### src/rtl/pipeline_pkg.sv
// Shared pipeline definitions: NOP encoding, opcode field, fetch FSM states.
package pipeline_pkg;

  localparam int unsigned PC_WIDTH_DEF    = 16;
  localparam int unsigned INSTR_WIDTH_DEF = 16;

  localparam int unsigned OPC_MSB = 15;
  localparam int unsigned OPC_LSB = 10;

  localparam logic [5:0]  OPC_NOP  = 6'b000001;
  localparam logic [15:0] NOP_WORD = {OPC_NOP, 10'b0};

  typedef enum logic {
    RUN = 1'b0,
    IMM = 1'b1
  } fetch_state_e;

  function automatic logic [5:0] opcode_of(input logic [15:0] instr);
    return instr[OPC_MSB:OPC_LSB];
  endfunction

endpackage

### src/rtl/pc_register.sv
// Program counter with redirect / hold / increment next-PC selection.
module pc_register #(
  parameter int unsigned          PC_WIDTH = 16,
  parameter logic [PC_WIDTH-1:0]  RESET_PC = '0
) (
  input  logic                clk,
  input  logic                rst_n,
  input  logic                redirect_i,
  input  logic [PC_WIDTH-1:0] redirect_pc_i,
  input  logic                hold_i,
  output logic [PC_WIDTH-1:0] pc_o,
  output logic [PC_WIDTH-1:0] pc1_o
);

  logic [PC_WIDTH-1:0] r_pc;
  logic [PC_WIDTH-1:0] w_pc_next;
  logic [PC_WIDTH-1:0] w_pc1;

  // Wraps modulo 2^PC_WIDTH
  assign w_pc1 = r_pc + PC_WIDTH'(1);

  always_comb begin
    w_pc_next = w_pc1;
    if (redirect_i) begin
      w_pc_next = redirect_pc_i;
    end else if (hold_i) begin
      w_pc_next = r_pc;
    end
  end

  always_ff @(posedge clk or negedge rst_n) begin
    if (!rst_n) begin
      r_pc <= RESET_PC;
    end else begin
      r_pc <= w_pc_next;
    end
  end

  assign pc_o  = r_pc;
  assign pc1_o = w_pc1;

endmodule

### src/rtl/fetch_stage.sv
// IF stage and IF/ID register; captures the LDM trailing immediate word.
module fetch_stage
  import pipeline_pkg::*;
#(
  parameter int unsigned          PC_WIDTH    = PC_WIDTH_DEF,
  parameter int unsigned          INSTR_WIDTH = INSTR_WIDTH_DEF,
  parameter logic [PC_WIDTH-1:0]  RESET_PC    = '0
) (
  input  logic                   clk,
  input  logic                   rst_n,
  output logic [PC_WIDTH-1:0]    imem_addr_o,
  input  logic [INSTR_WIDTH-1:0] imem_data_i,
  input  logic                   stall_i,
  input  logic                   imm_flush_i,
  input  logic                   redirect_i,
  input  logic [PC_WIDTH-1:0]    redirect_pc_i,
  output logic [INSTR_WIDTH-1:0] if_id_instr_o,
  output logic [PC_WIDTH-1:0]    if_id_pc1_o,
  output logic                   if_id_valid_o,
  output logic [15:0]            imm_o,
  output logic                   imm_valid_o
);

  localparam logic [INSTR_WIDTH-1:0] BUBBLE = INSTR_WIDTH'(NOP_WORD);

  logic [PC_WIDTH-1:0]    w_pc;
  logic [PC_WIDTH-1:0]    w_pc1;
  logic                   w_pc_hold;

  fetch_state_e           r_state, w_state_d;
  logic [INSTR_WIDTH-1:0] r_instr, w_instr_d;
  logic [PC_WIDTH-1:0]    r_pc1, w_pc1_d;
  logic                   r_valid, w_valid_d;
  logic [15:0]            r_imm, w_imm_d;
  logic                   r_imm_valid, w_imm_valid_d;

  // Redirect overrides stall inside the PC register
  assign w_pc_hold = stall_i;

  pc_register #(
    .PC_WIDTH (PC_WIDTH),
    .RESET_PC (RESET_PC)
  ) u_pc_register (
    .clk           (clk),
    .rst_n         (rst_n),
    .redirect_i    (redirect_i),
    .redirect_pc_i (redirect_pc_i),
    .hold_i        (w_pc_hold),
    .pc_o          (w_pc),
    .pc1_o         (w_pc1)
  );

  always_comb begin
    w_state_d     = r_state;
    w_instr_d     = r_instr;
    w_pc1_d       = r_pc1;
    w_valid_d     = r_valid;
    w_imm_d       = r_imm;
    w_imm_valid_d = 1'b0;
    if (redirect_i) begin
      w_instr_d = BUBBLE;
      w_pc1_d   = '0;
      w_valid_d = 1'b0;
      w_state_d = RUN;
    end else if (!stall_i) begin
      unique case (r_state)
        RUN: begin
          if (imm_flush_i) begin
            w_imm_d   = 16'(imem_data_i);
            w_instr_d = BUBBLE;
            w_pc1_d   = '0;
            w_valid_d = 1'b0;
            w_state_d = IMM;
          end else begin
            w_instr_d = imem_data_i;
            w_pc1_d   = w_pc1;
            w_valid_d = 1'b1;
          end
        end
        IMM: begin
          // Decode holds a bubble here, so any flush request is spurious
          w_instr_d     = imem_data_i;
          w_pc1_d       = w_pc1;
          w_valid_d     = 1'b1;
          w_imm_valid_d = 1'b1;
          w_state_d     = RUN;
        end
      endcase
    end
  end

  always_ff @(posedge clk or negedge rst_n) begin
    if (!rst_n) begin
      r_state     <= RUN;
      r_instr     <= BUBBLE;
      r_pc1       <= '0;
      r_valid     <= 1'b0;
      r_imm       <= '0;
      r_imm_valid <= 1'b0;
    end else begin
      r_state     <= w_state_d;
      r_instr     <= w_instr_d;
      r_pc1       <= w_pc1_d;
      r_valid     <= w_valid_d;
      r_imm       <= w_imm_d;
      r_imm_valid <= w_imm_valid_d;
    end
  end

  assign imem_addr_o   = w_pc;
  assign if_id_instr_o = r_instr;
  assign if_id_pc1_o   = r_pc1;
  assign if_id_valid_o = r_valid;
  assign imm_o         = r_imm;
  assign imm_valid_o   = r_imm_valid;

endmodule
### config.mk
export PLATFORM = asap7
export DESIGN_NAME = fetch_stage
export DESIGN_NICKNAME = d
export VERILOG_FILES = /design/src/rtl/pipeline_pkg.sv /design/src/rtl/pc_register.sv /design/src/rtl/fetch_stage.sv
export SDC_FILE = /design/constraint.sdc
export NUM_CORES = 1
export LEC_CHECK = 0
export BUFFER_PORTS_ARGS = -buffer_cell BUFx2_ASAP7_75t_R
export CORE_ASPECT_RATIO = 1.75
export CORE_MARGIN = 1.5
export CORE_UTILIZATION = 47
export CORNER = BC
export CTS_CLUSTER_DIAMETER = 25
export DETAILED_ROUTE_END_ITERATION = 6
export HOLD_SLACK_MARGIN = 8.0
export MAX_ROUTING_LAYER = M5
export PLACE_DENSITY = 0.76
export SETUP_SLACK_MARGIN = 20.0
export SYNTH_ARGS = -nofsm -noshare
export SYNTH_HDL_FRONTEND = slang
export SYNTH_SLANG_ARGS = --single-unit
### constraint.sdc
# times in ps, capacitances in fF
create_clock -name clk -period 240 [get_ports clk]
set_input_delay 48 -clock clk [delete_from_list [all_inputs] [get_ports clk]]
set_output_delay 48 -clock clk [all_outputs]
set_load 1 [all_outputs]
# ---- Yosys cells after proc, flatten, opt, wreduce, memory -nomap -nowiden
# Index checks and enable logic that the tools add are counted.
# W data, S select, Z words.
dict set report word_totals {
  register_bits 67
  wordCells 34
  inputBits 37
  out_inout_bits 66
}
dict set report classes {
  bitwise 3
  n_mux 21
  addsub 1
  n_reduce_logical 1
  n_eq_ne 1
}
# cell count
set ops {}
lappend ops {{$mux W16} 8}
lappend ops {{$pmux W16 S2} 2}
lappend ops {{$add A16 B1 Y16 const B} 1}
lappend ops {{$mux W1} 9}
lappend ops {{$pmux W1 S2} 2}
lappend ops {{$reduce_and A4 Y1} 1}
lappend ops {{$not A1 Y1} 3}
lappend ops {{$ne A2 B1 Y1 const B} 1}

# ---- Longest topological paths before layout
# Gate-level depths: netlist of the first run.
dict set report depth {
  word_depth 5
  depth_mapped 7
  depth_no_buf 4
}

# ---- Hierarchy
# A second synthesis of the first run with hierarchy kept.
dict set report hier_totals {
  cells_unflattened 399
  hier_area_um2 55.360
}
# mod area_per_inst_um2 cells_each n_inst seq_area_each_um2
set by_module_without_submodules {}
lappend by_module_without_submodules {fetch_stage 37.048 260 1 19.333}
lappend by_module_without_submodules {pc_register 18.312 139 1 6.065}

# ---- Worst setup path after synthesis of the first run
# OpenSTA, ideal clock, no wires.
dict set report synth_path {
  kind {reg2reg}
  startpoint {register u_pc_register.r_pc[4], in the netlist u_pc_register.pc_o[4]}
  endpoint {register u_pc_register.r_pc[11], in the netlist u_pc_register.pc_o[11]}
  period_less_slack_ps 202.9
  t_required_ps 234.1
  path_buffers 1
  arrival_ps 196.9
  stages_incl_launch_ff 6
  setup_ps 5.9
  setup_slack_ps 37.1
  cell_sequence {DFFASRHQNx1 -> OR5x1 -> BUFx3 -> OR5x1 -> OR4x1 -> OA211x2}
}
dict set report synth_via {
  elab_chain_len 3
}
# item line
set synth_rtl {}
lappend synth_rtl {{start, declared} pc_register.sv:15} ;# logic [PC_WIDTH-1:0] r_pc;
lappend synth_rtl {{start signal, assigned} pc_register.sv:35} ;# r_pc <= w_pc_next;
lappend synth_rtl {{$add A16 B1 Y16} pc_register.sv:20} ;# assign w_pc1 = r_pc + PC_WIDTH'(1);
lappend synth_rtl {{$mux W16} pc_register.sv:26} ;# end else if (hold_i) begin
lappend synth_rtl {{$mux W16} pc_register.sv:24} ;# if (redirect_i) begin
# No other way between the ends. The select of a mux whose other input is x is not followed.
# A chain may end at the register's enable or synchronous reset.

# ---- Worst setup path after layout of the first run
dict set report layout_path {
  startpoint {register u_pc_register.r_pc[0], in the netlist u_pc_register.pc_o[0]}
  endpoint {register u_pc_register.r_pc[6], in the netlist u_pc_register.pc_o[6]}
}
# Same word-level chain as after synthesis.

==> metrics.txt, run 1 <==
# TYPE chip_impl_metric gauge
chip_impl_info{name="outcome",value="finished clean"} 1
chip_impl_metric{name="period_needed",unit="ps"} 205
chip_impl_metric{name="power.sequential.fraction",unit="%"} 40.2
chip_impl_metric{name="synth-compound-area-share",unit="%"} 18.7
chip_impl_metric{name="worst_slew_pin_tran",unit="ps"} 122
chip_impl_metric{name="yosysSeqAreaShare",unit="%"} 52.8
chip_impl_metric{name="dp_hpwl",unit="um"} 851
chip_impl_info{name="leading_cell_type_in_the_layout_fill_and_taps_excluded",value="BUFx2_ASAP7_75t_R"} 1
chip_impl_metric{name="fraction_of_synthesized_cell_area_in_xor_and_xnor_cells",unit="%"} 3.00
chip_impl_metric{name="timing.final.setup_violations",unit=""} 0
chip_impl_metric{name="instances_no_fill",unit=""} 602
chip_impl_metric{name="number_of_hold_violations_in_the_final_report",unit=""} 0
chip_impl_metric{name="timing.slew.headroom",unit="%"} 61.8
chip_impl_metric{name="ant_nets_after_route",unit=""} 0
chip_impl_info{name="setup_repair_after_global_routing_missed_its_margin",value="false"} 1
chip_impl_info{name="tritoncts",value="built"} 1
chip_impl_metric{name="cts_made_buffers",unit=""} 9
chip_impl_metric{name="start_util",unit="%"} 47.7
chip_impl_info{name="layout.cells.most_common_list",value="BUFx2_ASAP7_75t_R (102), INVx1_ASAP7_75t_R (72), DFFASRHQNx1_ASAP7_75t_R (67), TIEHIx1_ASAP7_75t_R (67), AO21x1_ASAP7_75t_R (34)"} 1
chip_impl_metric{name="port_buffers",unit=""} 102
chip_impl_metric{name="grt_remaining_overflow",unit=""} 0
chip_impl_metric{name="power.density",unit="nW/um2"} 15700
chip_impl_info{name="worstSetupStartpointType",value="flip-flop"} 1
chip_impl_info{name="main_combinational_cell_family_by_area_after_synthesis",value="compound AO/OA/AOI/OAI gates"} 1
chip_impl_metric{name="switching_share",unit="%"} 30.6
chip_impl_info{name="worst_setup_path_end_kind",value="flip-flop"} 1
chip_impl_metric{name="dieArea",unit="um2"} 174
chip_impl_metric{name="worst-endpoint-arrival",unit="ps"} 238
chip_impl_metric{name="globalRouteTotalUtil",unit="%"} 9.99
chip_impl_metric{name="fill_cells",unit=""} 599
chip_impl_metric{name="final_nets",unit=""} 536
chip_impl_metric{name="first_global_vias",unit=""} 3442
chip_impl_metric{name="area_share_of_fa_ha_maj_cells_after_synthesis",unit="%"} 0
chip_impl_info{name="setup.worst_path.class",value="flip-flop to flip-flop"} 1
chip_impl_metric{name="ys.warnings.count",unit=""} 1
chip_impl_metric{name="die_width",unit="um"} 10.6
chip_impl_metric{name="route.m4.wl",unit="um"} 77
chip_impl_metric{name="synth_simple_gate_area_share",unit="%"} 14.7
chip_impl_metric{name="core_region_area",unit="um2"} 101
chip_impl_metric{name="critPathRequiredTime",unit="ps"} 272
chip_impl_metric{name="postCtsResizedCells",unit=""} 0
chip_impl_metric{name="die_h",unit="um"} 16.4
chip_impl_metric{name="vias_per_cell",unit=""} 5.97
chip_impl_metric{name="reg2reg_setup_slack",unit="ps"} 35
chip_impl_metric{name="numPlacedInstances",unit=""} 586
chip_impl_metric{name="syn_inst",unit=""} 336
chip_impl_metric{name="route.detailed.wl_per_inst",unit="um"} 1.80
chip_impl_metric{name="maxCapViolCount",unit=""} 0
chip_impl_metric{name="setup_clock_skew_after_layout",unit="ps"} 2.35
chip_impl_metric{name="routabilityCongestion",unit=""} 0.575
chip_impl_metric{name="num_antenna_cells",unit=""} 0
chip_impl_metric{name="maxClockFrequency",unit="MHz"} 4870
chip_impl_metric{name="total_switching_power",unit="mW"} 0.299
chip_impl_metric{name="num_io_pins",unit=""} 103
chip_impl_metric{name="fin_hold_ws",unit="ps"} 12.4
chip_impl_metric{name="ctsHoldBuffers",unit=""} 0
chip_impl_metric{name="final-max-slew-violation-count",unit=""} 0
chip_impl_metric{name="cts.path.max_buffers",unit=""} 2
chip_impl_metric{name="ys_ff_latch",unit=""} 67
chip_impl_metric{name="final_layout_size_suffix_gt1_share",unit="%"} 32.1
chip_impl_metric{name="critical_path_peak_fanout",unit=""} 8
chip_impl_metric{name="timing.setup.tns",unit="ps"} 0
chip_impl_metric{name="insertion_delay",unit="ps"} 46
chip_impl_metric{name="cts.sinks",unit=""} 67
chip_impl_metric{name="fin_crit_sh",unit="%"} 85.5
chip_impl_info{name="synth.area.top_cells",value="DFFASRHQNx1_ASAP7_75t_R (53%), AO32x1_ASAP7_75t_R (7.5%), INVx1_ASAP7_75t_R (6.5%)"} 1
chip_impl_info{name="cell_taking_the_most_area_after_synthesis",value="DFFASRHQNx1_ASAP7_75t_R"} 1
chip_impl_metric{name="leakagePower",unit="nW"} 27.8
chip_impl_metric{name="top_cell_type_s_share_of_synthesized_area",unit="%"} 52.8
chip_impl_info{name="min_path_type",value="input port to flip-flop"} 1
chip_impl_metric{name="dr_total_vias",unit=""} 3596
chip_impl_metric{name="cts_setup_buffers",unit=""} 0
chip_impl_metric{name="drc",unit=""} 0
chip_impl_metric{name="grt_pass1_wl",unit="um"} 1700
chip_impl_info{name="cts.root.buffer_cell",value="BUFx4_ASAP7_75t_R"} 1
chip_impl_metric{name="clock_tree.htree_level_count",unit=""} 3
chip_impl_metric{name="detailedRoute.firstIterationViolations",unit=""} 102
chip_impl_metric{name="power.ir.vdd_worst",unit="mV"} 3.81
chip_impl_metric{name="drt-total-wl",unit="um"} 1080
chip_impl_metric{name="drt_first_pass_iters",unit=""} 3
chip_impl_metric{name="worst_setup_hold_path_clk_slew",unit="ps"} 16
chip_impl_metric{name="syn-mean-instance-area",unit="um2"} 0.143
chip_impl_metric{name="ys_types",unit=""} 29
chip_impl_metric{name="power.share.combinational",unit="%"} 23.3
chip_impl_metric{name="grt_max_degree",unit=""} 37
chip_impl_metric{name="p_clk_share",unit="%"} 36.5
chip_impl_metric{name="m2Wirelength",unit="um"} 380
chip_impl_metric{name="syn-cell-area",unit="um2"} 48.1
chip_impl_metric{name="floorplan.rows",unit=""} 49
chip_impl_metric{name="cell_internal_pwr",unit="mW"} 0.678
chip_impl_metric{name="totalPowerFinal",unit="mW"} 0.977
chip_impl_metric{name="area_growth",unit="%"} 29.7
chip_impl_metric{name="m3WireLength",unit="um"} 554
## per-layer routing
layer	up-vias	part of all wire (%)	track usage, %
M2	1948	35	15.6
M3	208	51	16.2
M7	-	0	-
M4	65	7.1	1.82
M5	0	6.6	3.73
M1	1375	-	-
M6	0	0	-
## cell families after synthesis
logic type | after synthesis
DFF | 67
buffers and inverters | 98
xor gates and xnor gates | 9
and+or+nand+nor | 77
other | 1
AOI/OAI and AO/OA | 84
## through the flow
step / util (%) / setup slack (ps) / area, um2
final: 61.9 / 34.8 / 62.4
after floorplan: - / 37.1 / 51.0
after detailed placement: 59.9 / 38.8 / 60.3
after CTS: 61.9 / 35.5 / 62.4
after global routing: 61.9 / 31.5 / 62.4
after global placement: 59.9 / 40.7 / 60.3
## power groups by stage
stage / clock (mW) / sequential (mW) / combinational, mW
detailed placement: 0 / 0.400 / 0.230
global route: 0.371 / 0.395 / 0.242
CTS: 0.358 / 0.393 / 0.230
finish: 0.357 / 0.393 / 0.228
global placement: 0 / 0.400 / 0.227
floorplan: 0 / 0.391 / 0.156
## critical path, cell delays in order (launching register included)
cell	delay, ps
DFFASRHQNx1_ASAP7_75t_R	61
OR5x1_ASAP7_75t_R	41
BUFx3_ASAP7_75t_R	21
OR3x4_ASAP7_75t_R	34
XNOR2x2_ASAP7_75t_R	21
AO21x1_ASAP7_75t_R	13
## synth_stat cells
cell type	instances
AND2x2_ASAP7_75t_R	9
AND3x1_ASAP7_75t_R	6
AND4x1_ASAP7_75t_R	1
AO21x1_ASAP7_75t_R	34
AO22x1_ASAP7_75t_R	1
AO31x2_ASAP7_75t_R	1
AO32x1_ASAP7_75t_R	31
AOI21x1_ASAP7_75t_R	2
AOI22x1_ASAP7_75t_R	1
BUFx2_ASAP7_75t_R	23
BUFx3_ASAP7_75t_R	2
BUFx6f_ASAP7_75t_R	1
DFFASRHQNx1_ASAP7_75t_R	67
INVx1_ASAP7_75t_R	72
NAND2x1_ASAP7_75t_R	9
NOR2x1_ASAP7_75t_R	18
NOR3x1_ASAP7_75t_R	1
OA211x2_ASAP7_75t_R	6
OA22x2_ASAP7_75t_R	1
OAI21x1_ASAP7_75t_R	7
OR2x2_ASAP7_75t_R	6
OR3x1_ASAP7_75t_R	16
OR3x2_ASAP7_75t_R	1
OR3x4_ASAP7_75t_R	1
OR4x1_ASAP7_75t_R	6
OR5x1_ASAP7_75t_R	3
TIEHIx1_ASAP7_75t_R	1
XNOR2x2_ASAP7_75t_R	7
XOR2x2_ASAP7_75t_R	2
## sequential cells by signal (all words and copies together), names as in the netlist
| register | flops |
|---|---|
| if_id_instr_o | 16 |
| imm_valid_o | 1 |
| imm_o | 16 |
| r_state | 1 |
| u_pc_register.pc_o | 16 |
| if_id_pc1_o | 16 |
| if_id_valid_o | 1 |
## path summary, 6_finish.rpt
path,to,from,cells after the start
setup / recovery,u_pc_register.pc_o[6]$_DFFE_PN0P_,u_pc_register.pc_o[0]$_DFFE_PN0P_,5
hold / removal,u_pc_register.pc_o[1]$_DFFE_PN0P_,redirect_pc_i[1],2
setup reg to reg,u_pc_register.pc_o[6]$_DFFE_PN0P_,u_pc_register.pc_o[0]$_DFFE_PN0P_,5
hold reg to reg,if_id_instr_o[10]$_DFFE_PN1P_,if_id_instr_o[10]$_DFFE_PN1P_,1
max in group asynchronous,if_id_instr_o[13]$_DFFE_PN0P_,rst_n,2
min in group asynchronous,imm_o[10]$_DFFE_PN0P_,rst_n,1
## cell type report
cell class	instances	area, um2	area share (%)
inverters	72	3.15	5.05
tie cells	67	2.93	4.70
well taps	98	2.86	4.58
clock buffers	14	1.91	3.06
repair buffers	112	8.49	13.6
multi-input cells	170	17.5	28.0
flip-flops and latches	67	25.4	40.7
clock inverters	2	0.160	0.257
(Power assumes the default switching activity.)
==> run 2: changes to the inputs <==
--- a/config.mk
+++ b/config.mk
@@ -5,6 +5,7 @@
 export SDC_FILE = /design/constraint.sdc
 export NUM_CORES = 1
 export LEC_CHECK = 0
+export ABC_AREA = 1
 export BUFFER_PORTS_ARGS = -buffer_cell BUFx2_ASAP7_75t_R
 export CORE_ASPECT_RATIO = 1.75
 export CORE_MARGIN = 1.5
@@ -14,7 +15,7 @@
 export DETAILED_ROUTE_END_ITERATION = 6
 export HOLD_SLACK_MARGIN = 8.0
 export MAX_ROUTING_LAYER = M5
-export PLACE_DENSITY = 0.76
+export PLACE_DENSITY = 0.73
 export SETUP_SLACK_MARGIN = 20.0
 export SYNTH_ARGS = -nofsm -noshare
 export SYNTH_HDL_FRONTEND = slang
==> metrics.txt, run 2 <==
# TYPE chip_impl_metric gauge
chip_impl_info{name="setup_repair_after_global_routing_missed_its_margin",value="false"} 1
chip_impl_info{name="cts.root.buffer_cell",value="BUFx4_ASAP7_75t_R"} 1
chip_impl_metric{name="cts.path.max_buffers",unit=""} 2
chip_impl_metric{name="floorplan.rows",unit=""} 49
chip_impl_metric{name="area_growth",unit="%"} 28.3
chip_impl_metric{name="detailedRoute.firstIterationViolations",unit=""} 64
chip_impl_metric{name="power.sequential.fraction",unit="%"} 42.4
chip_impl_metric{name="power.share.combinational",unit="%"} 26.8
chip_impl_metric{name="critPathRequiredTime",unit="ps"} 274
chip_impl_metric{name="timing.final.setup_violations",unit=""} 0
chip_impl_metric{name="setup_clock_skew_after_layout",unit="ps"} 2.54
chip_impl_metric{name="worst_slew_pin_tran",unit="ps"} 111
chip_impl_metric{name="cts.sinks",unit=""} 67
chip_impl_info{name="crit_slowest_cell",value="DFFASRHQNx1_ASAP7_75t_R"} 1
chip_impl_info{name="setup.worst_path.start",value="r_state$_DFFE_PN0P_"} 1
chip_impl_metric{name="syn-mean-instance-area",unit="um2"} 0.149
chip_impl_metric{name="drt_first_pass_iters",unit=""} 4
chip_impl_metric{name="timing.slew.headroom",unit="%"} 65.4
chip_impl_metric{name="grt_remaining_overflow",unit=""} 0
chip_impl_metric{name="fin_hold_ws",unit="ps"} 11.9
chip_impl_metric{name="final_layout_size_suffix_gt1_share",unit="%"} 31.9
chip_impl_metric{name="dr_total_vias",unit=""} 3529
chip_impl_metric{name="vias_per_cell",unit=""} 5.85
chip_impl_metric{name="synth_simple_gate_area_share",unit="%"} 14.5
chip_impl_metric{name="grt_max_degree",unit=""} 32
chip_impl_metric{name="placement.setup.worst_slack",unit="ps"} 27.4
chip_impl_metric{name="m3WireLength",unit="um"} 580
chip_impl_metric{name="die_h",unit="um"} 16.5
chip_impl_metric{name="route.m4.wl",unit="um"} 115
chip_impl_metric{name="start_util",unit="%"} 48.4
chip_impl_metric{name="worst-endpoint-arrival",unit="ps"} 238
chip_impl_info{name="tritoncts",value="built"} 1
chip_impl_metric{name="syn-cell-area",unit="um2"} 49.1
chip_impl_metric{name="cts_made_buffers",unit=""} 9
chip_impl_info{name="worstHoldStart",value="imem_data_i[4]"} 1
chip_impl_metric{name="m2Wirelength",unit="um"} 363
chip_impl_metric{name="drt-total-wl",unit="um"} 1130
chip_impl_metric{name="critical-path-max-stage-delay",unit="ps"} 45
chip_impl_metric{name="ant_nets_after_route",unit=""} 0
chip_impl_metric{name="worst_setup_hold_path_clk_slew",unit="ps"} 18
chip_impl_metric{name="dp_hpwl",unit="um"} 898
chip_impl_info{name="worstReg2RegStart",value="r_state$_DFFE_PN0P_"} 1
chip_impl_metric{name="number_of_hold_violations_in_the_final_report",unit=""} 0
chip_impl_metric{name="period_needed",unit="ps"} 204
chip_impl_metric{name="area.sequential",unit="um2"} 25.4
chip_impl_metric{name="maxCapViolCount",unit=""} 0
chip_impl_metric{name="critical_path_buffers_and_inverters",unit=""} 1
chip_impl_metric{name="leakagePower",unit="nW"} 27.1
chip_impl_info{name="setup.worst_path.class",value="flip-flop to flip-flop"} 1
chip_impl_metric{name="routabilityCongestion",unit=""} 0.615
chip_impl_metric{name="ys.warnings.count",unit=""} 1
chip_impl_info{name="outcome",value="finished clean"} 1
chip_impl_metric{name="cts_setup_buffers",unit=""} 0
chip_impl_info{name="main_combinational_cell_family_by_area_after_synthesis",value="compound AO/OA/AOI/OAI gates"} 1
chip_impl_info{name="worstSetupStartpointType",value="flip-flop"} 1
chip_impl_metric{name="timing.setup.tns",unit="ps"} 0
chip_impl_metric{name="globalRouteTotalUtil",unit="%"} 10.4
chip_impl_metric{name="drc",unit=""} 0
chip_impl_metric{name="num_io_pins",unit=""} 103
chip_impl_metric{name="ys_types",unit=""} 29
chip_impl_info{name="leading_cell_type_in_the_layout_fill_and_taps_excluded",value="BUFx2_ASAP7_75t_R"} 1
chip_impl_metric{name="die_width",unit="um"} 10.7
chip_impl_metric{name="syn_inst",unit=""} 329
chip_impl_info{name="cpLargestDelayFamily",value="simple AND/OR/NAND/NOR gates"} 1
chip_impl_info{name="layout.cells.most_common_list",value="BUFx2_ASAP7_75t_R (103), INVx1_ASAP7_75t_R (70), DFFASRHQNx1_ASAP7_75t_R (67), TIEHIx1_ASAP7_75t_R (67)"} 1
chip_impl_metric{name="clock_tree.htree_level_count",unit=""} 3
chip_impl_metric{name="power.ir.vdd_worst",unit="mV"} 3.65
chip_impl_metric{name="num_antenna_cells",unit=""} 0
chip_impl_metric{name="cell_internal_pwr",unit="mW"} 0.564
chip_impl_metric{name="ctsHoldBuffers",unit=""} 0
chip_impl_metric{name="fraction_of_synthesized_cell_area_in_xor_and_xnor_cells",unit="%"} 3.65
chip_impl_metric{name="fill_cells",unit=""} 568
chip_impl_metric{name="area_share_of_fa_ha_maj_cells_after_synthesis",unit="%"} 0
chip_impl_info{name="cell_taking_the_most_area_after_synthesis",value="DFFASRHQNx1_ASAP7_75t_R"} 1
chip_impl_metric{name="maxClockFrequency",unit="MHz"} 4890
chip_impl_metric{name="critical_path_peak_fanout",unit=""} 22
chip_impl_metric{name="insertion_delay",unit="ps"} 46
chip_impl_metric{name="yosysSeqAreaShare",unit="%"} 51.7
chip_impl_info{name="synth_top_cells_by_count",value="INVx1_ASAP7_75t_R (70), DFFASRHQNx1_ASAP7_75t_R (67), NAND2x1_ASAP7_75t_R (22), OAI21x1_ASAP7_75t_R (22), AO21x1_ASAP7_75t_R (20)"} 1
chip_impl_metric{name="ys_ff_latch",unit=""} 67
chip_impl_metric{name="grt_pass1_wl",unit="um"} 1730
chip_impl_metric{name="final_nets",unit=""} 537
chip_impl_metric{name="fin_ws",unit="ps"} 35.6
chip_impl_metric{name="port_buffers",unit=""} 102
chip_impl_metric{name="core_region_area",unit="um2"} 101
chip_impl_metric{name="total_switching_power",unit="mW"} 0.325
chip_impl_metric{name="final-max-slew-violation-count",unit=""} 0
chip_impl_metric{name="async_reset_ff_share",unit="%"} 100
chip_impl_metric{name="p_clk_share",unit="%"} 30.8
chip_impl_info{name="min_path_type",value="input port to flip-flop"} 1
chip_impl_metric{name="route.detailed.wl_per_inst",unit="um"} 1.87
chip_impl_info{name="synth_flop_cell",value="DFFASRHQNx1_ASAP7_75t_R"} 1
chip_impl_metric{name="top_cell_type_s_share_of_synthesized_area",unit="%"} 51.7
chip_impl_metric{name="postCtsResizedCells",unit=""} 0
chip_impl_info{name="synth.area.top_cells",value="DFFASRHQNx1_ASAP7_75t_R (52%), INVx1_ASAP7_75t_R (6.2%), OAI21x1_ASAP7_75t_R (5.2%)"} 1
chip_impl_metric{name="synth-compound-area-share",unit="%"} 19.8
chip_impl_metric{name="first_global_vias",unit=""} 3557
chip_impl_info{name="crit_path_cell_trace",value="AND2x2 -> NOR2x2 -> INVx2 -> OA22x2"} 1
chip_impl_metric{name="power.density",unit="nW/um2"} 14100
chip_impl_metric{name="multi_input_comb_area",unit="um2"} 18.6
chip_impl_info{name="synthMostInstantiatedCell",value="INVx1_ASAP7_75t_R"} 1
chip_impl_metric{name="switching_share",unit="%"} 36.5
chip_impl_metric{name="dieArea",unit="um2"} 177
chip_impl_metric{name="totalPowerFinal",unit="mW"} 0.888
chip_impl_info{name="worst_setup_path_end_kind",value="flip-flop"} 1
chip_impl_metric{name="fin_crit_sh",unit="%"} 85.2
[run 2: cell types whose count changed after synthesis, moves of 6 or more]
cell,before,now
BUFx2_ASAP7_75t_R,23,7
OR4x1_ASAP7_75t_R,6,0
AO21x1_ASAP7_75t_R,34,20
AND3x1_ASAP7_75t_R,6,17
OR3x1_ASAP7_75t_R,16,0
XOR2x2_ASAP7_75t_R,2,9
OA211x2_ASAP7_75t_R,6,0
AOI22x1_ASAP7_75t_R,1,11
NAND2x1_ASAP7_75t_R,9,22
XNOR2x2_ASAP7_75t_R,7,0
OAI21x1_ASAP7_75t_R,7,22
AO32x1_ASAP7_75t_R,31,18
[run 2: path summary, 6_finish.rpt]
check | to | slack [ps] | depth (start not counted)
worst max register to register | if_id_instr_o[10]$_DFFE_PN1P_ | 36 | 4
worst min-delay path | if_id_instr_o[4]$_DFFE_PN0P_ | 12 | 2
max in group asynchronous | if_id_pc1_o[0]$_DFFE_PN0P_ | 156 | 2
min in group asynchronous | if_id_pc1_o[10]$_DFFE_PN0P_ | 15 | 1
worst max-delay path | if_id_instr_o[10]$_DFFE_PN1P_ | 36 | 4
worst min register to register | if_id_pc1_o[8]$_DFFE_PN0P_ | 40 | 1
[run 2: metrics by stage]
stage                     instances  area [um2]  util [%]
after global placement          587        61.6      60.7
after global routing            603        63.1      62.2
after floorplan                 395        52.0         -
after detailed placement        587        61.6      60.7
final                           603        63.1      62.2
after CTS                       603        63.1      62.2
[run 2: power groups by stage]
stage          combinational [mW]  sequential, mW  clock, mW
4_1_cts                     0.240           0.377      0.275
3_3_place_gp                0.238           0.385          0
6_report                    0.238           0.377      0.274
2_1_floorplan               0.156           0.382          0
5_1_grt                     0.252           0.379      0.287
3_5_place_dp                0.239           0.385          0
[run 2: layout make-up]
type,instances,area share [%]
well taps,98,4.53
repair buffers,109,12.9
clock buffers,10,1.57
inverters,78,5.76
flip-flops and latches,67,40.3
clock inverters,6,0.786
tie cells,67,4.65
multi-input cells,168,29.6
[run 2: routing by layer]
| metal | up-vias | part of all wire (%) | global-route usage [%] |
|---|---|---|---|
| M2 | 1920 | 32 | 14.8 |
| M1 | 1333 | - | - |
| M3 | 225 | 51 | 17.2 |
| M7 | - | 0 | - |
| M6 | 0 | 0 | - |
| M5 | 0 | 6.0 | 3.31 |
| M4 | 51 | 10 | 3.64 |
[run 2: cell families (layout without fill, tap and decap cells)]
logic type	count (synthesis)	in the layout
DFF	67	67
buffers and inverters	93	203
other	1	67
and+or+nand+nor	74	74
AOI/OAI and AO/OA	83	83
xor gates and xnor gates	11	11
==> run 3: changes to the inputs <==
--- a/config.mk
+++ b/config.mk
@@ -9,13 +9,12 @@
 export BUFFER_PORTS_ARGS = -buffer_cell BUFx2_ASAP7_75t_R
 export CORE_ASPECT_RATIO = 1.75
 export CORE_MARGIN = 1.5
-export CORE_UTILIZATION = 47
+export CORE_UTILIZATION = 35
 export CORNER = BC
 export CTS_CLUSTER_DIAMETER = 25
 export DETAILED_ROUTE_END_ITERATION = 6
 export HOLD_SLACK_MARGIN = 8.0
 export MAX_ROUTING_LAYER = M5
-export PLACE_DENSITY = 0.73
 export SETUP_SLACK_MARGIN = 20.0
 export SYNTH_ARGS = -nofsm -noshare
 export SYNTH_HDL_FRONTEND = slang
==> metrics.txt, run 3 (synthesis results as in run 2) <==
# TYPE chip_impl_metric gauge
chip_impl_metric{name="insertion_delay",unit="ps"} 46
chip_impl_info{name="cts.root.buffer_cell",value="BUFx4_ASAP7_75t_R"} 1
chip_impl_metric{name="num_io_pins",unit=""} 103
chip_impl_metric{name="ant_nets_after_route",unit=""} 0
chip_impl_metric{name="final_nets",unit=""} 536
chip_impl_metric{name="die_h",unit="um"} 18.7
chip_impl_metric{name="holdPathStages",unit=""} 2
chip_impl_metric{name="maxClockFrequency",unit="MHz"} 5210
chip_impl_metric{name="cts_setup_buffers",unit=""} 0
chip_impl_metric{name="area_growth",unit="%"} 29.7
chip_impl_metric{name="switching_share",unit="%"} 35.0
chip_impl_metric{name="m3WireLength",unit="um"} 629
chip_impl_metric{name="p_clk_share",unit="%"} 34.5
chip_impl_metric{name="grt_remaining_overflow",unit=""} 0
chip_impl_metric{name="fin_crit_sh",unit="%"} 79.9
chip_impl_metric{name="clock_tree.htree_level_count",unit=""} 3
chip_impl_metric{name="start_util",unit="%"} 35.8
chip_impl_metric{name="timing.setup.tns",unit="ps"} 0
chip_impl_info{name="layout.cells.most_common_list",value="BUFx2_ASAP7_75t_R (102), INVx1_ASAP7_75t_R (70), DFFASRHQNx1_ASAP7_75t_R (67), TIEHIx1_ASAP7_75t_R (67)"} 1
chip_impl_metric{name="period_needed",unit="ps"} 192
chip_impl_info{name="tritoncts",value="built"} 1
chip_impl_metric{name="floorplan.rows",unit=""} 57
chip_impl_metric{name="instances_no_fill",unit=""} 617
chip_impl_info{name="min_path_type",value="input port to flip-flop"} 1
chip_impl_metric{name="totalPowerFinal",unit="mW"} 0.938
chip_impl_metric{name="numPlacedInstances",unit=""} 602
chip_impl_metric{name="drt-total-wl",unit="um"} 1210
chip_impl_metric{name="route.m4.wl",unit="um"} 122
chip_impl_info{name="leading_cell_type_in_the_layout_fill_and_taps_excluded",value="BUFx2_ASAP7_75t_R"} 1
chip_impl_metric{name="critical_path_peak_fanout",unit=""} 5
chip_impl_info{name="worstSetupStartpointType",value="flip-flop"} 1
chip_impl_metric{name="reg2reg_setup_slack",unit="ps"} 56
chip_impl_metric{name="vias_per_cell",unit=""} 5.81
chip_impl_metric{name="ctsHoldBuffers",unit=""} 0
chip_impl_metric{name="total_switching_power",unit="mW"} 0.328
chip_impl_metric{name="worst_slew_pin_tran",unit="ps"} 122
chip_impl_metric{name="maxCapViolCount",unit=""} 0
chip_impl_metric{name="dp_hpwl",unit="um"} 944
chip_impl_metric{name="critPathRequiredTime",unit="ps"} 192
chip_impl_metric{name="globalRouteTotalUtil",unit="%"} 8.76
chip_impl_info{name="setup_repair_after_global_routing_missed_its_margin",value="false"} 1
chip_impl_metric{name="leakagePower",unit="nW"} 27.4
chip_impl_metric{name="cts.sinks",unit=""} 67
chip_impl_metric{name="worst-endpoint-arrival",unit="ps"} 144
chip_impl_metric{name="dr_total_vias",unit=""} 3584
chip_impl_metric{name="die_width",unit="um"} 12.0
chip_impl_metric{name="timing.final.setup_violations",unit=""} 0
chip_impl_metric{name="routabilityCongestion",unit=""} 0.619
chip_impl_info{name="setup.worst_path.class",value="flip-flop to primary output"} 1
chip_impl_metric{name="cts_made_buffers",unit=""} 9
chip_impl_metric{name="dieArea",unit="um2"} 223
chip_impl_metric{name="number_of_hold_violations_in_the_final_report",unit=""} 0
chip_impl_metric{name="grt_pass1_wl",unit="um"} 1830
chip_impl_metric{name="drc",unit=""} 0
chip_impl_metric{name="worst_setup_hold_path_clk_slew",unit="ps"} 19
chip_impl_metric{name="grt_max_degree",unit=""} 35
chip_impl_metric{name="postCtsResizedCells",unit=""} 0
chip_impl_info{name="worst_setup_path_end_kind",value="primary output"} 1
chip_impl_metric{name="final_layout_size_suffix_gt1_share",unit="%"} 31.6
chip_impl_metric{name="fin_hold_ws",unit="ps"} 11.0
chip_impl_metric{name="path_depth_of_the_worst_reg2reg_path",unit=""} 6
chip_impl_metric{name="power.share.combinational",unit="%"} 25.4
chip_impl_metric{name="m2Wirelength",unit="um"} 398
chip_impl_metric{name="drt_first_pass_iters",unit=""} 2
chip_impl_metric{name="power.density",unit="nW/um2"} 14700
chip_impl_metric{name="cell_internal_pwr",unit="mW"} 0.610
chip_impl_metric{name="cts.path.max_buffers",unit=""} 2
chip_impl_info{name="outcome",value="finished clean"} 1
chip_impl_metric{name="detailedRoute.firstIterationViolations",unit=""} 83
chip_impl_metric{name="power.ir.vdd_worst",unit="mV"} 3.19
chip_impl_metric{name="timing.slew.headroom",unit="%"} 61.9
chip_impl_metric{name="final_area",unit="um2"} 63.7
chip_impl_metric{name="first_global_vias",unit=""} 3523
chip_impl_metric{name="power.sequential.fraction",unit="%"} 40.1
chip_impl_metric{name="num_antenna_cells",unit=""} 0
chip_impl_metric{name="core_region_area",unit="um2"} 137
chip_impl_metric{name="final-max-slew-violation-count",unit=""} 0
chip_impl_metric{name="setup_clock_skew_after_layout",unit="ps"} 2.41
chip_impl_metric{name="route.detailed.wl_per_inst",unit="um"} 1.96
chip_impl_metric{name="postPlaceCellArea",unit="um2"} 62.0
chip_impl_metric{name="port_buffers",unit=""} 102
[run 3: cell count changes in the layout (fill, tap and decap cells not counted), sizes merged]
cell  delta
INV      -2
[run 3: through the flow]
stage	util, %	setup WS (ps)
final	46.5	48.2
after global routing	46.5	40.9
after CTS	46.5	44.3
after detailed placement	45.2	32.2
after global placement	45.2	32.7
after floorplan	-	73.7
[run 3: critical path: stages (launching register included)]
cell,delay [ps]
DFFASRHQNx1_ASAP7_75t_R,59
INVx1_ASAP7_75t_R,20
BUFx2_ASAP7_75t_R,18
[run 3: final timing paths]
path | from | to
setup reg to reg | u_pc_register.pc_o[0]$_DFFE_PN0P_ | if_id_pc1_o[15]$_DFFE_PN0P_
hold reg to reg | if_id_pc1_o[6]$_DFFE_PN0P_ | if_id_pc1_o[6]$_DFFE_PN0P_
hold / removal | imem_data_i[9] | if_id_instr_o[9]$_DFFE_PN0P_
setup / recovery | u_pc_register.pc_o[6]$_DFFE_PN0P_ | imem_addr_o[6]
max in group asynchronous | rst_n | u_pc_register.pc_o[14]$_DFFE_PN0P_
min in group asynchronous | rst_n | if_id_instr_o[8]$_DFFE_PN0P_
[run 3: per-layer routing]
layer / part of all wire [%] / vias to the layer above / global-route usage, %
M7: 0 / - / -
M6: 0 / 0 / -
M5: 5.0 / 0 / 2.74
M4: 10 / 52 / 3.40
M3: 52 / 230 / 14.2
M2: 33 / 1973 / 12.5
M1: - / 1329 / -
[run 3: area by class of cell]
class,count,area [um2]
sequential,67,25.4
clock buffer,11,1.39
multi-input combinational,168,18.6
inverter,78,3.63
tap,114,3.32
tie,67,2.93
clock inverter,4,0.379
fill,747,73.4
timing repair buffer,108,8.02
[run 3: power groups by stage]
stage | Combinational, mW | Clock [mW] | Sequential, mW
global route | 0.253 | 0.338 | 0.379
finish | 0.238 | 0.323 | 0.376
floorplan | 0.156 | 0 | 0.382
global placement | 0.239 | 0 | 0.385
CTS | 0.241 | 0.326 | 0.377
detailed placement | 0.240 | 0 | 0.386
